===== src/rtl/teclado_clave.sv =====
// -----------------------------------------------------------------------------
// teclado_clave
// Keypad code-entry front end for the security system FSM. Collects digit
// keystrokes, compares the entered sequence against a fixed code and emits a
// one-cycle pw pulse on a match. Rejected attempts pulse pw_bad; MAX_FAIL
// consecutive rejections put the block into a LOCKOUT period of LOCK_CYCLES.
//
// Ports:
//   clk        system clock
//   rst        synchronous active-high reset
//   key_valid  one-cycle strobe, key_code valid this cycle
//   key_code   0-9 digit, A clear, B enter, C-F ignored
//   pw         one-cycle pulse, correct code entered
//   pw_bad     one-cycle pulse, attempt rejected
//   locked     high for the whole lockout period
//   fail_cnt   consecutive failed attempts
//   digit_cnt  digits currently buffered (saturates at N_DIGITS)
//
// Optional feature: define TECLADO_TIMEOUT_EN to abort an entry after
// TIMEOUT_CYCLES cycles without a key; the timeout counts as a failed attempt.
//
// state   | meaning
// --------+---------------------------------------------------------------
// IDLE    | waiting for the first digit
// ENTRY   | collecting digits until clear or enter
// CHECK   | one cycle: compare buffer with CODE, issue pw or pw_bad
// LOCKOUT | too many failures, all keys ignored until the counter expires
// -----------------------------------------------------------------------------
module teclado_clave #(
    parameter int          N_DIGITS       = 4,
    parameter logic [31:0] CODE           = 32'h0000_1234,
    parameter int          MAX_FAIL       = 3,
    parameter int          LOCK_CYCLES    = 16,
    parameter int          TIMEOUT_CYCLES = 64
) (
    input  logic       clk,
    input  logic       rst,
    input  logic       key_valid,
    input  logic [3:0] key_code,
    output logic       pw,
    output logic       pw_bad,
    output logic       locked,
    output logic [2:0] fail_cnt,
    output logic [3:0] digit_cnt
);

    localparam int              BW         = N_DIGITS * 4;
    localparam logic [BW-1:0]   CODE_V     = CODE[BW-1:0];
    localparam logic [3:0]      N_DIG_V    = 4'(N_DIGITS);
    localparam logic [2:0]      MAX_FAIL_V = 3'(MAX_FAIL);
    localparam int              LCW        = $clog2(LOCK_CYCLES + 1);
    localparam logic [LCW-1:0]  LOCK_V     = LCW'(LOCK_CYCLES);

    typedef enum logic [1:0] {IDLE, ENTRY, CHECK, LOCKOUT} state_t;

    state_t          state, state_nxt;
    logic [BW-1:0]   dig_buf_q, dig_buf_d;
    logic [3:0]      digit_cnt_d;
    logic            ovf_q, ovf_d;
    logic [2:0]      fail_cnt_d;
    logic [LCW-1:0]  lock_cnt, lock_cnt_d;
    logic            pw_d, pw_bad_d, locked_d;

    logic            is_digit, is_clear, is_enter;
    logic            match, fail_evt, fail_trip, tmo_hit;
    logic [2:0]      fail_inc;

    assign is_digit  = key_valid && (key_code <= 4'd9);
    assign is_clear  = key_valid && (key_code == 4'hA);
    assign is_enter  = key_valid && (key_code == 4'hB);

    // overflow forces a mismatch even if the first N digits were right
    assign match     = (digit_cnt == N_DIG_V) && !ovf_q && (dig_buf_q == CODE_V);
    assign fail_inc  = fail_cnt + 3'd1;
    assign fail_trip = (fail_inc == MAX_FAIL_V);
    assign fail_evt  = ((state == CHECK) && !match) || tmo_hit;

`ifdef TECLADO_TIMEOUT_EN
    localparam int             TCW   = $clog2(TIMEOUT_CYCLES + 1);
    localparam logic [TCW-1:0] TMO_V = TCW'(TIMEOUT_CYCLES);

    logic [TCW-1:0] tmo_cnt;

    // reloads on every key seen in ENTRY (and on the digit that opens it);
    // terminal count 1 means this idle cycle is the TIMEOUT_CYCLES-th
    always_ff @(posedge clk) begin
        if (rst) begin
            tmo_cnt <= '0;
        end else if (((state == IDLE) && is_digit) || ((state == ENTRY) && key_valid)) begin
            tmo_cnt <= TMO_V;
        end else if ((state == ENTRY) && (tmo_cnt != '0)) begin
            tmo_cnt <= tmo_cnt - TCW'(1);
        end
    end

    assign tmo_hit = (state == ENTRY) && !key_valid && (tmo_cnt == TCW'(1));
`else
    assign tmo_hit = 1'b0;
`endif

    // state and registered datapath/outputs
    always_ff @(posedge clk) begin
        if (rst) begin
            state     <= IDLE;
            dig_buf_q <= '0;
            digit_cnt <= '0;
            ovf_q     <= 1'b0;
            fail_cnt  <= '0;
            lock_cnt  <= '0;
            pw        <= 1'b0;
            pw_bad    <= 1'b0;
            locked    <= 1'b0;
        end else begin
            state     <= state_nxt;
            dig_buf_q <= dig_buf_d;
            digit_cnt <= digit_cnt_d;
            ovf_q     <= ovf_d;
            fail_cnt  <= fail_cnt_d;
            lock_cnt  <= lock_cnt_d;
            pw        <= pw_d;
            pw_bad    <= pw_bad_d;
            locked    <= locked_d;
        end
    end

    // next state
    always_comb begin
        state_nxt = state;
        case (state)
            IDLE: begin
                if (is_digit) state_nxt = ENTRY;
            end
            ENTRY: begin
                if (is_clear)      state_nxt = IDLE;
                else if (is_enter) state_nxt = CHECK;
                else if (tmo_hit)  state_nxt = fail_trip ? LOCKOUT : IDLE;
            end
            CHECK: begin
                if (match) state_nxt = IDLE;
                else       state_nxt = fail_trip ? LOCKOUT : IDLE;
            end
            LOCKOUT: begin
                if (lock_cnt <= LCW'(1)) state_nxt = IDLE;
            end
            default: state_nxt = IDLE;
        endcase
    end

    // next values of the datapath and the registered outputs
    always_comb begin
        dig_buf_d   = dig_buf_q;
        digit_cnt_d = digit_cnt;
        ovf_d       = ovf_q;
        fail_cnt_d  = fail_cnt;
        lock_cnt_d  = lock_cnt;
        pw_d        = 1'b0;
        pw_bad_d    = 1'b0;
        locked_d    = locked;

        case (state)
            IDLE: begin
                if (is_digit) begin
                    dig_buf_d   = BW'(key_code);
                    digit_cnt_d = 4'd1;
                    ovf_d       = 1'b0;
                end
            end
            ENTRY: begin
                if (is_digit) begin
                    if (digit_cnt < N_DIG_V) begin
                        dig_buf_d   = (dig_buf_q << 4) | BW'(key_code);
                        digit_cnt_d = digit_cnt + 4'd1;
                    end else begin
                        ovf_d = 1'b1;
                    end
                end else if (is_clear || tmo_hit) begin
                    dig_buf_d   = '0;
                    digit_cnt_d = '0;
                    ovf_d       = 1'b0;
                end
            end
            CHECK: begin
                dig_buf_d   = '0;
                digit_cnt_d = '0;
                ovf_d       = 1'b0;
                if (match) begin
                    pw_d       = 1'b1;
                    fail_cnt_d = '0;
                end
            end
            LOCKOUT: begin
                if (lock_cnt <= LCW'(1)) begin
                    lock_cnt_d = '0;
                    locked_d   = 1'b0;
                    fail_cnt_d = '0;
                end else begin
                    lock_cnt_d = lock_cnt - LCW'(1);
                end
            end
            default: ;
        endcase

        // shared rejection path for a bad CHECK and an entry timeout
        if (fail_evt) begin
            pw_bad_d   = 1'b1;
            fail_cnt_d = fail_inc;
            if (fail_trip) begin
                locked_d   = 1'b1;
                lock_cnt_d = LOCK_V;
            end
        end
    end

endmodule

===== config.mk =====
export PLATFORM = asap7
export DESIGN_NAME = teclado_clave
export DESIGN_NICKNAME = d
export VERILOG_FILES = /design/src/rtl/teclado_clave.sv
export SDC_FILE = /design/constraint.sdc
export NUM_CORES = 1
export LEC_CHECK = 0
export BUFFER_PORTS_ARGS = -buffer_cell BUFx2_ASAP7_75t_R
export CORE_MARGIN = 1.2
export CORE_UTILIZATION = 55
export CORNER = BC
export CTS_CLUSTER_SIZE = 12
export DETAILED_ROUTE_END_ITERATION = 8
export PLACE_DENSITY = 0.8
export SETUP_SLACK_MARGIN = 2.0
export SYNTH_ARGS = -nofsm -noshare
export SYNTH_HDL_FRONTEND = slang
export SYNTH_SLANG_ARGS = --single-unit

===== constraint.sdc =====
# times in ps, capacitances in fF
create_clock -name clk -period 190 [get_ports clk]
set_input_delay 38 -clock clk [delete_from_list [all_inputs] [get_ports clk]]
set_output_delay 38 -clock clk [all_outputs]
set_load 1 [all_outputs]

* Word-level counts from Yosys, hierarchy flattened
Cells that the tools add are included.
** Word-level totals
- Bits in registers :: 34
- Bits in latches :: 0
- Bits in writable memories :: 0
- Memory bits (read-only) :: 0
- Logic and storage cells :: 85
- Memories :: 0
** Operators by class
- Add/sub/neg operators :: 3
- Multipliers :: 0
- Div/mod/pow operators :: 0
- Magnitude comparators :: 3
- Equality and inequality tests :: 16
- Shifts and indexed selects :: 0
- Multiplexer cells :: 36
- Bitwise logic cells :: 2
- Reduce and logical (&&, ||, !) cells :: 16
** Operator list (number)
- $mux W16 :: 4
- $pmux W16 S3 :: 1
- $mux W5 :: 4
- $eq A16 B13 Y1 const B :: 1
- $mux W4 :: 4
- $or A16 B4 Y16 :: 1
- $ne A3 B3 Y1 const B :: 5
- $mux W2 :: 6
- $pmux W4 S3 :: 1
- $mux W1 :: 10
- $mux W3 :: 3
- $eq A4 B4 Y1 const B :: 2
- $pmux W2 S4 :: 1
- $reduce_and A4 Y1 :: 2
- $logic_and A1 B1 Y1 :: 6
- $pmux W3 S2 :: 1
- $reduce_and A3 Y1 :: 2
- $reduce_bool A3 Y1 :: 2
- $le A5 B1 Y1 const B :: 1
- $sub A5 B1 Y5 const B :: 1
- $add A4 B1 Y4 const B :: 1
- $eq A2 B2 Y1 const B :: 2
- $eq A4 B3 Y1 const B :: 1
- $le A4 B4 Y1 const B :: 1
- 11 further kinds :: 13

* Longest topological paths before layout
Gate-level depths: netlist of run 1.
- Depth in word-level cells :: 7
- Depth in mapped cells :: 7
- Mapped depth without buffers :: 5

* Worst setup path after synthesis of run 1
Ideal clock, no wire load.
- Kind :: reg-to-reg
- Start :: register digit_cnt[0]
- End :: register lock_cnt[0]
- Library setup time :: 10.1 ps
- Arrival time :: 169.9 ps
- Data required time :: 179.9 ps
- Path slack :: 10.0 ps
- Cell stages (with the launch flop) :: 6
- Cells stage by stage :: DFFHQNx1 AND2x2 AND5x1 AND5x2 OR4x2 OA211x2
** Between the ends
- Longest elaborated chain between the ends :: 6
** RTL lines
- from (decl) :: RTL line 44 : output logic [3:0] digit_cnt
- from (signal assigned) :: RTL line 116 : digit_cnt <= digit_cnt_d;
- $eq A4 B3 Y1 :: RTL line 73 : assign match = (digit_cnt == N_DIG_V) && !ovf_q && (dig_buf_q == CODE_V);
- $logic_and A1 B1 Y1 (2 in series) :: RTL line 73
- $logic_not A1 Y1 :: RTL line 76 : assign fail_evt = ((state == CHECK) && !match) || tmo_hit;
- $logic_and A1 B1 Y1 :: RTL line 76
- $mux W5 :: RTL line 204 : if (fail_evt) begin
- to (signal assigned) :: RTL line 119 : lock_cnt <= lock_cnt_d;
- to (decl) :: RTL line 61 : logic [LCW-1:0] lock_cnt, lock_cnt_d;
Every way passes these cells.
A chain may end at the register's enable or synchronous reset.

* Final worst setup path of run 1
- Start :: register digit_cnt[1]
- End :: register lock_cnt[1]
The elaborated chain is that of the path after synthesis.

==> key figures, run 1 <==
Clocking
  – CTS buffer count: 5
  – Root buffer cell: BUFx2
  – Max Root-Sink Buffers: 2
  – Clock latency on the worst-skew pair: 38 ps
  – Clock-pin slew on the worst setup and hold paths: ~24 ps
  – CTS tree: built
  – Clock Sinks: 34
  – Clock H-tree levels: 2

Placement
  – Worst slack, placed: 2.717 ps
  – Port Buffers: 16
  – GPL Wtd Cong: 0.5254
  – Dpl hpwl: ~360 um

Timing
  – Endpoints failing hold: 0
  – Worst-Margin Slew: 53.34 ps
  – Fmax: approximately 5500 MHz
  – Crit share post-route: 0.9539
  – Post-Route Setup TNS: 0 ps
  – Hold Worst Slack: 18.59 ps
  – Fin. max-slew vios: 0
  – RSZ-0062 raised after global routing: no
  – Final WS setup: 8.762 ps
  – Worst slew margin: 0.8333
  – Min Clock Period, post-route: 181.2 ps
  – Worst Skew: 3.896 ps
  – Final setup vio count: 0

Synth
  – Largest family of logic cells by synthesized area: compound AO/OA/AOI/OAI gates
  – Ys flop type: DFFHQNx1
  – Simple-Gate Fraction of Synth Area: 0.2681
  – Post-synth ARST share: 0
  – Number of synthesized register bits: 34
  – Post-synthesis xor/xnor area fraction: 0.01626
  – Adder-cell share of the synthesized area: 0
  – Syn Nets: 221
  – Yosys warns: 1
  – Netlist cell types: 35
  – Synthesized area per cell: 0.1382 um2
  – Synth Cell Area: 29.58 um2
  – Mapped Cells: around 210
  – Area fraction in compound gates after synthesis: 0.2932
  – Register area share after synthesis: 0.3351

Worst setup path
  – Critical Path End Type: flop
  – R2R depth: 5
  – CP startpoint kind: flop
  – Max FO, Critical Path: 7
  – R2r setup slk: ~8.8 ps
  – R2r endpoint: lock_cnt[1]$_SDFF_PP0_
  – Critical path startpoint: digit_cnt[1]$_SDFFE_PP0P_
  – Crit Path Category: reg -> reg
  – CP arrival: about 220 ps
  – Reg-to-reg startpoint: digit_cnt[1]$_SDFFE_PP0P_
  – CP endpoint: lock_cnt[1]$_SDFF_PP0_
  – Req. time, crit path: between 200 and 250 ps

Global routing
  – Vias in the first global route: 1,831
  – First-pass GRT wire length: 813 um
  – Gr ovfl total: 0
  – GRT Util Overall: 0.06360
  – Largest net degree at the start of global routing: 18

Layout
  – Nets@finish: 250
  – Ratio of cells with drive above 1 in the final layout: 0.4098
  – Post-Route Utilization: 0.6587
  – Fillers: 281
  – Commonest cells after routing, fill and taps aside: DFFHQNx1 (33), NOR2x1 (32), INVx1 (22), BUFx2 (22), OA31x2 (17)
  – Sequential cell area: 9.929 um2
  – Area Overhead vs Synth: 13.95%
  – Multi-input logic area: 17.09 um2
  – Antenna cells: 0
  – Commonest non-fill, non-tap cell in the layout: DFFHQNx1

Floorplanning
  – Die Y: 9.733 um
  – Starting Density: 0.5781
  – Row count: 26
  – Die footprint: 94.73 um2
  – Die W: 9.733 um
  – Placeable core area: 51.18 um2
  – Top-Level Pins: 17

Route
  – # DRC: 0
  – Initial DRC Count: 44
  – Via density: 6.564
  – Pre-antenna DRT Iters: 2
  – Routed M2 length: 212 um
  – Via count: 1,943
  – M4 WL: 25 um
  – Final Routed Wirelength: 476 um
  – Routed Antenna Nets: 0
  – WL M3: 231 um
  – Routed len/inst: 1.608 um

Pwr
  – PwrDens: 25,050 mW/mm2
  – Leak Pwr: 20.65 nW
  – Maximum vdd drop: around 5.4 mV

Outcome
  – Status: complete, no violations

Hold path
  – Hold Path Stages: 2
  – Hold Crit Class: in -> reg

Run
  – Max-cap viol count: 0
-- through the flow --
step           instances  power (mW)  area [um2]
6_report             296      0.8445       33.71
5_1_grt              296      0.8702       33.71
4_1_cts              296      0.8453       33.69
3_5_place_dp         288      0.6733       32.91
3_3_place_gp         288      0.6707       32.91
2_1_floorplan        214      0.6230       29.58
-- flip-flops by register name, indices dropped and copies added, names as in the netlist --
signal and flops:
dig_buf_q 16, digit_cnt 4, fail_cnt 3, lock_cnt 5, locked 1, ovf_q 1
pw 1, pw_bad 1, state 2
-- routing by layer --
| layer | vias to the layer above | GRT usage | share of wire |
|---|---|---|---|
| M1 | 800 | - | - |
| M2 | 1066 | 0.1507 | 0.45 |
| M3 | 68 | 0.1226 | 0.49 |
| M4 | 9 | 0.01928 | 0.053 |
| M5 | 0 | 0.01435 | 0.013 |
| M6 | 0 | 0 | 0 |
| M7 | - | 0 | 0 |
-- cell usage after synthesis, types with 5 or more instances --
| cell type | n | area [um2] |
|---|---|---|
| DFFHQNx1 | 34 | 9.914 |
| NOR2x1 | 32 | 2.799 |
| INVx1 | 22 | 0.9623 |
| OA31x2 | 17 | 3.718 |
| AND2x2 | 12 | 1.050 |
| AO21x1 | 11 | 0.9623 |
| AND3x1 | 7 | 0.6124 |
| AO21x2 | 7 | 0.7144 |
| OR3x1 | 6 | 0.5249 |
| AOI21x1 | 5 | 0.5832 |
| BUFx6f | 5 | 0.7290 |
| OR4x1 | 5 | 0.5103 |
-- how the worst min path moves through the flow --
stage | start | end | slack [ps]
floorplan | locked$_SDFF_PP0_ | locked$_SDFF_PP0_ | 34
global placement | locked$_SDFF_PP0_ | locked$_SDFF_PP0_ | 35
CTS | rst | digit_cnt[0]$_SDFFE_PP0P_ | 18
finish | rst | digit_cnt[0]$_SDFFE_PP0P_ | 19
detailed placement | locked$_SDFF_PP0_ | locked$_SDFF_PP0_ | 36
global route | rst | digit_cnt[0]$_SDFFE_PP0P_ | 18
-- logic make-up after synthesis --
kind of cell / after synthesis
AOI/OAI and AO/OA: 58
xor gates and xnor gates: 3
buffers and inverters: 38
DFF: 34
and+or+nand+nor: 81
-- layout make-up --
class / instances / area share
Clock buffer: 8 / 0.02336
Inverter: 25 / 0.03417
Multi-Input combinational cell: 142 / 0.5069
Tap cell: 52 / 0.04498
Timing Repair Buffer: 35 / 0.09602
Sequential cell: 34 / 0.2945
-- worst max-delay path: stages (launching register included) --
cell      delay, ps
DFFHQNx1         46
AND2x2           19
AND5x1           20
AND5x2           20
OR4x2            42
OA211x2          33
-- report_power, final --
| part | internal, mW | leakage (nW) | switching (mW) |
|---|---|---|---|
| sequential | 0.315 | 5.63 | 0.0294 |
| clock | 0.0901 | 0.576 | 0.0921 |
| combinational | 0.142 | 14.4 | 0.177 |
-- what timing repair did --
action                     in CTS  in global routing
setup endpoints to repair       0                  2
setup buffers                   0                  0
gates resized for setup         0                  1
hold buffers                    0                  0
Note: power is estimated with default switching activity, not from simulation.
==> run 2: changes to the inputs <==
==> constraint.sdc (replaced) <==
# times in ps, capacitances in fF
create_clock -name clk -period 190 [get_ports clk]
set_input_delay 9.5 -clock clk [delete_from_list [all_inputs] [get_ports clk]]
set_output_delay 9.5 -clock clk [all_outputs]
set_load 1 [all_outputs]
==> key figures, run 2 (synthesis results as in run 1) <==
Outcome
  – Status: complete, no violations

Worst setup path
  – CP startpoint kind: flop
  – Req. time, crit path: 221 ps (-6 ps)
  – Max FO, Critical Path: 12 (+5)
  – CP max-delay cell: DFFHQNx2
  – Crit path cell chain: INVx3, AND5x1, BUFx3, OA31x2, AO21x1
  – CP peak stage delay: 53 ps (+6 ps)
  – CP arrival: 213 ps (-6 ps)
  – Crit Path Category: reg -> reg
  – Critical path startpoint: state[0]$_SDFFE_PP0P_
  – Critical Path End Type: flop
  – Reg-to-reg startpoint: state[0]$_SDFFE_PP0P_
  – R2R depth: 5 (unchanged)

Timing
  – Fmax: 5511 MHz (-0.11%)
  – Final setup vio count: 0 (unchanged)
  – Worst slew margin: 0.7992 (-0.03414)
  – Hold Worst Slack: 5.733 ps (-12.86 ps)
  – Fin. max-slew vios: 0 (unchanged)
  – RSZ-0062 raised after global routing: no
  – Min Clock Period, post-route: 181.4 ps (+0.2059 ps)
  – Endpoints failing hold: 0 (unchanged)
  – Final WS setup: 8.556 ps (-0.2059 ps)
  – Worst-Margin Slew: 64.27 ps (+10.92 ps)
  – Crit share post-route: 0.9550 (+0.001084)
  – Worst Skew: 3.080 ps (-0.8157 ps)
  – Post-Route Setup TNS: 0 ps (unchanged)

Clocking
  – Root buffer cell: BUFx2
  – Max Root-Sink Buffers: 2 (unchanged)
  – Clock latency on the worst-skew pair: 39 ps (about the same)
  – CTS buffer count: 5 (unchanged)
  – Clock H-tree levels: 2 (unchanged)
  – Clock Sinks: 34 (unchanged)
  – CTS tree: built
  – Clock-pin slew on the worst setup and hold paths: 23 ps (about the same)

Floorplanning
  – Row count: 26 (unchanged)
  – Die footprint: 94.73 um2 (unchanged)
  – Placeable core area: 51.18 um2 (unchanged)
  – Die Y: 9.733 um (unchanged)
  – Top-Level Pins: 17 (unchanged)
  – Starting Density: 0.5781 (unchanged)
  – Die W: 9.733 um (unchanged)

Run
  – Max-cap viol count: 0 (unchanged)

Route
  – Initial DRC Count: 39 (-11%)
  – # DRC: 0 (unchanged)
  – Via density: 6.605 (+0.63%)
  – Via count: 2,008 (+3.3%)
  – Routed Antenna Nets: 0 (unchanged)
  – Final Routed Wirelength: 485 um (+1.9%)
  – Routed len/inst: 1.595 um (-0.79%)
  – Pre-antenna DRT Iters: 2 (unchanged)

Layout
  – Max reg flops: 16 (unchanged)
  – Area Overhead vs Synth: 14.93%
  – Largest reg by FF count: dig_buf_q
  – Antenna cells: 0 (unchanged)
  – Fillers: 259 (-7.8%)
  – Nets@finish: 258 (+3.2%)
  – Commonest cells after routing, fill and taps aside: NOR2x1 (32), DFFHQNx1 (32), BUFx2 (27), INVx1 (22), BUFx3 (21)
  – Ratio of cells with drive above 1 in the final layout: 0.4325 (+0.02270)
  – Post-Route Utilization: 0.6644 (+0.005698)
  – Design area: 34.00 um2 (+0.87%)
  – Biggest regs: dig_buf_q: 16 flops, lock_cnt: 5 flops, digit_cnt: 4 flops

Hold path
  – Hold path start: key_valid
  – Hold Crit Class: in -> reg
  – Hold Path Stages: 4 (+2)

Placement
  – Port Buffers: 16 (unchanged)
  – Area post-placement: 32.73 um2 (-0.53%)
  – Worst slack, placed: 3.286 ps (+0.5691 ps)
  – Dpl hpwl: 364.8 um (+0.16%)
  – GPL Wtd Cong: 0.5021 (-4.4%)

Pwr
  – PwrDens: 24,930 mW/mm2 (-0.51%)
  – Leak Pwr: 20.99 nW (+1.7%)
  – Maximum vdd drop: 5.028 mV (-6.9%)

Global routing
  – Gr ovfl total: 0 (unchanged)
  – GRT Util Overall: 0.06541 (+0.001814)
  – Largest net degree at the start of global routing: 18 (unchanged)
  – Vias in the first global route: 1,810 (-1.1%)
  – First-pass GRT wire length: 819 um (+0.74%)
## run 2: changes by cell type in the layout (fill, tap and decap cells not counted), sizes merged
cell  change
BUF       +8
## run 2: final timing paths
check,slack [ps],end
setup / recovery,9,dig_buf_q[4]$_SDFFE_PP0P_
hold / removal,6,digit_cnt[1]$_SDFFE_PP0P_
setup reg to reg,9,dig_buf_q[4]$_SDFFE_PP0P_
hold reg to reg,36,locked$_SDFF_PP0_
## run 2: critical path: cells and delay by family (launching register included)
family / cells / cell delay (ps)
DFF: 1 / 53
buffers and inverters: 2 / 42
and+or+nand+nor: 1 / 38
AOI/OAI and AO/OA: 2 / 39
## run 2: layout make-up
type | count | area, um2 | share of cell area
inverter | 25 | 1.152 | 0.03388
multi-input combinational | 142 | 17.09 | 0.5026
tap | 52 | 1.516 | 0.04460
clock buffer | 8 | 0.7873 | 0.02316
timing repair buffer | 43 | 3.514 | 0.1033
sequential | 34 | 9.944 | 0.2925
## run 2: through the flow
stage,power (mW),std cells
floorplan,0.6230,214
global placement,0.6637,290
detailed placement,0.6666,290
CTS,0.8411,302
global route,0.8724,304
finish,0.8475,304
## run 2: repair_timing
item                                    in CTS  in global routing
hold endpoints to repair                     6                  1
setup buffers                                0                  1
resized for setup                            0                  2
hold buffers                                 4                  1
endpoints found under the setup margin       0                 13
## run 2: per-layer routing
| metal | part of all wire | GRT usage | routed length [um] | up-vias |
|---|---|---|---|---|
| M7 | 0 | 0 | 0 | - |
| M6 | 0 | 0 | 0 | 0 |
| M5 | 0.027 | 0.02349 | 13 | 0 |
| M4 | 0.076 | 0.02137 | 37 | 12 |
| M3 | 0.47 | 0.1204 | 227 | 94 |
| M2 | 0.43 | 0.1526 | 207 | 1086 |
| M1 | - | - | - | 816 |
## run 2: report_power, final
| part | switching [mW] | internal [mW] |
|---|---|---|
| combinational | 0.182 | 0.141 |
| clock | 0.0938 | 0.0901 |
| sequential | 0.0259 | 0.315 |
| total | 0.301 | 0.546 |
==> run 3: changes to the inputs <==
--- a/config.mk
+++ b/config.mk
@@ -11,6 +11,7 @@
 export CORNER = BC
 export CTS_CLUSTER_SIZE = 12
 export DETAILED_ROUTE_END_ITERATION = 8
+export HOLD_SLACK_MARGIN = 10.0
 export PLACE_DENSITY = 0.8
 export SETUP_SLACK_MARGIN = 2.0
 export SYNTH_ARGS = -nofsm -noshare
==> key figures, run 3 (synthesis results as in run 1) <==
Global routing
  – GRT Util Overall: 0.06659 (+0.001176)
  – M4 Use GR: 0.02179 (+0.0004191)
  – Most Used Layer, Global Route: M2
  – Gr ovfl total: 0 (unchanged)
  – Largest net degree at the start of global routing: 18 (unchanged)
  – First-pass GRT wire length: 831 um (+1.5%)
  – Global Route M3 Usage: 0.1239 (+0.003531)
  – Grt M2 use: 0.1541 (+0.001489)
  – Vias in the first global route: 1,829 (+1.0%)

Clocking
  – Clock-pin slew on the worst setup and hold paths: 24 ps (about the same)
  – CTS tree: built
  – Clock latency on the worst-skew pair: 38 ps (about the same)
  – Clock H-tree levels: 2 (unchanged)
  – Clock Sinks: 34 (unchanged)
  – Root buffer cell: BUFx2
  – CTS buffer count: 5 (unchanged)
  – Max Root-Sink Buffers: 2 (unchanged)

Route
  – M4 WL: 40 um (+8.1%)
  – Routed M2 length: 205 um (-0.97%)
  – Pre-antenna DRT Iters: 4 (+2)
  – WL M3: 234 um (+3.1%)
  – Routed len/inst: 1.597 um (+0.13%)
  – Final Routed Wirelength: 492 um (+1.4%)
  – Via count: 2,012 (+0.20%)
  – Via density: 6.532 (-1.1%)
  – Routed Antenna Nets: 0 (unchanged)
  – # DRC: 0 (unchanged)
  – Initial DRC Count: 50 (+28%)

Pwr
  – Final Power: 848.6 uW (+0.12%)
  – Maximum vdd drop: 5.035 mV (+0.14%)
  – Leak Pwr: 21.17 nW (+0.83%)
  – PwrDens: 24,740 mW/mm2 (-0.73%)

Timing
  – Worst Skew: 2.817 ps (-0.2633 ps)
  – Worst slew margin: 0.8198 (+0.02061)
  – Hold Worst Slack: 11.04 ps (+5.307 ps)
  – Final setup vio count: 0 (unchanged)
  – Post-Route Setup TNS: 0 ps (unchanged)
  – Fin. max-slew vios: 0 (unchanged)
  – Worst-Margin Slew: 57.67 ps (-6.597 ps)
  – Crit share post-route: 0.9615 (+0.006509)
  – Min Clock Period, post-route: 182.7 ps (+1.237 ps)
  – RSZ-0062 raised after global routing: no
  – Fmax: 5474 MHz (-0.68%)
  – Endpoints failing hold: 0 (unchanged)

Outcome
  – Status: complete, no violations

Placement
  – GPL Wtd Cong: 0.5021 (unchanged)
  – Port Buffers: 16 (unchanged)
  – Dpl hpwl: 364.8 um (unchanged)

Hold path
  – Hold Crit Class: in -> reg

Floorplanning
  – Top-Level Pins: 17 (unchanged)
  – Row count: 26 (unchanged)
  – Die Y: 9.733 um (unchanged)
  – Placeable core area: 51.18 um2 (unchanged)
  – Die footprint: 94.73 um2 (unchanged)
  – Die W: 9.733 um (unchanged)
  – Starting Density: 0.5781 (unchanged)

Worst setup path
  – Crit Path Category: reg -> reg
  – Critical Path End Type: flop
  – CP arrival: 214 ps (about the same)
  – Max FO, Critical Path: 12 (unchanged)
  – Req. time, crit path: 221 ps (about the same)
  – CP startpoint kind: flop

Layout
  – Ratio of cells with drive above 1 in the final layout: 0.4414 (+0.008867)
  – Largest reg by FF count: dig_buf_q
  – Commonest cells after routing, fill and taps aside: NOR2x1 (32), DFFHQNx1 (32), BUFx2 (31), INVx1 (22), BUFx3 (21)
  – Max reg flops: 16 (unchanged)
  – Antenna cells: 0 (unchanged)
  – Biggest regs: dig_buf_q: 16 flops, lock_cnt: 5 flops, digit_cnt: 4 flops
  – Nets@finish: 262 (+1.6%)
  – Post-Route Utilization: 0.6701 (+0.005698)
  – Area Overhead vs Synth: 15.92%

Run
  – Max-cap viol count: 0 (unchanged)
-- run 3: cell count changes in the layout (fill, tap and decap cells not counted) --
cell,previous run,this run
BUFx2,27,31
-- run 3: final timing paths --
kind	cells past startpoint	to	slack, ps	start
max	5	dig_buf_q[4]$_SDFFE_PP0P_	7	state[0]$_SDFFE_PP0P_
min	4	dig_buf_q[1]$_SDFFE_PP0P_	11	key_code[1]
max reg2reg	5	dig_buf_q[4]$_SDFFE_PP0P_	7	state[0]$_SDFFE_PP0P_
min reg2reg	1	locked$_SDFF_PP0_	36	locked$_SDFF_PP0_
-- run 3: final cells by class --
cell class | instances | area, um2
flip-flops and latches | 34 | 9.944
repair buffers | 47 | 3.805
clock buffers | 8 | 0.7873
well taps | 52 | 1.516
fillers | 261 | 16.88
multi-input cells | 142 | 17.09
inverters | 25 | 1.152
-- run 3: worst max-delay path, cell delays in order, from the launching register on --
cell	delay, ps
DFFHQNx2	53
INVx3	13
AND5x1	39
BUFx3	30
OA31x2	27
AO21x1	12
-- run 3: routing by layer --
metal / vias to the layer above / share of wire
M5: 0 / 0.024
M6: 0 / 0
M4: 13 / 0.081
M1: 824 / -
M2: 1084 / 0.42
M3: 91 / 0.48
M7: - / 0
-- run 3: power by group --
group          switching, mW  internal, mW  total (mW)  leakage [nW]
combinational          0.182         0.142       0.324          14.9
clock                 0.0934        0.0901       0.184         0.576
sequential            0.0257         0.315       0.341          5.67
-- run 3: per-stage QoR --
step / std cells / instance area, um2 / setup slack (ps)
after floorplan: 214 / 29.58 / 10.02
after global placement: 290 / 32.73 / 6.705
after detailed placement: 290 / 32.73 / 3.286
after CTS: 307 / 34.18 / 4.480
after global routing: 308 / 34.29 / 2.075
final: 308 / 34.29 / 7.319
-- run 3: repair_timing --
item                       CTS  global route
resized for setup            0             2
setup buffers                0             1
hold endpoints to repair     9             0
hold buffers                 9             0
setup endpoints to repair    0            13
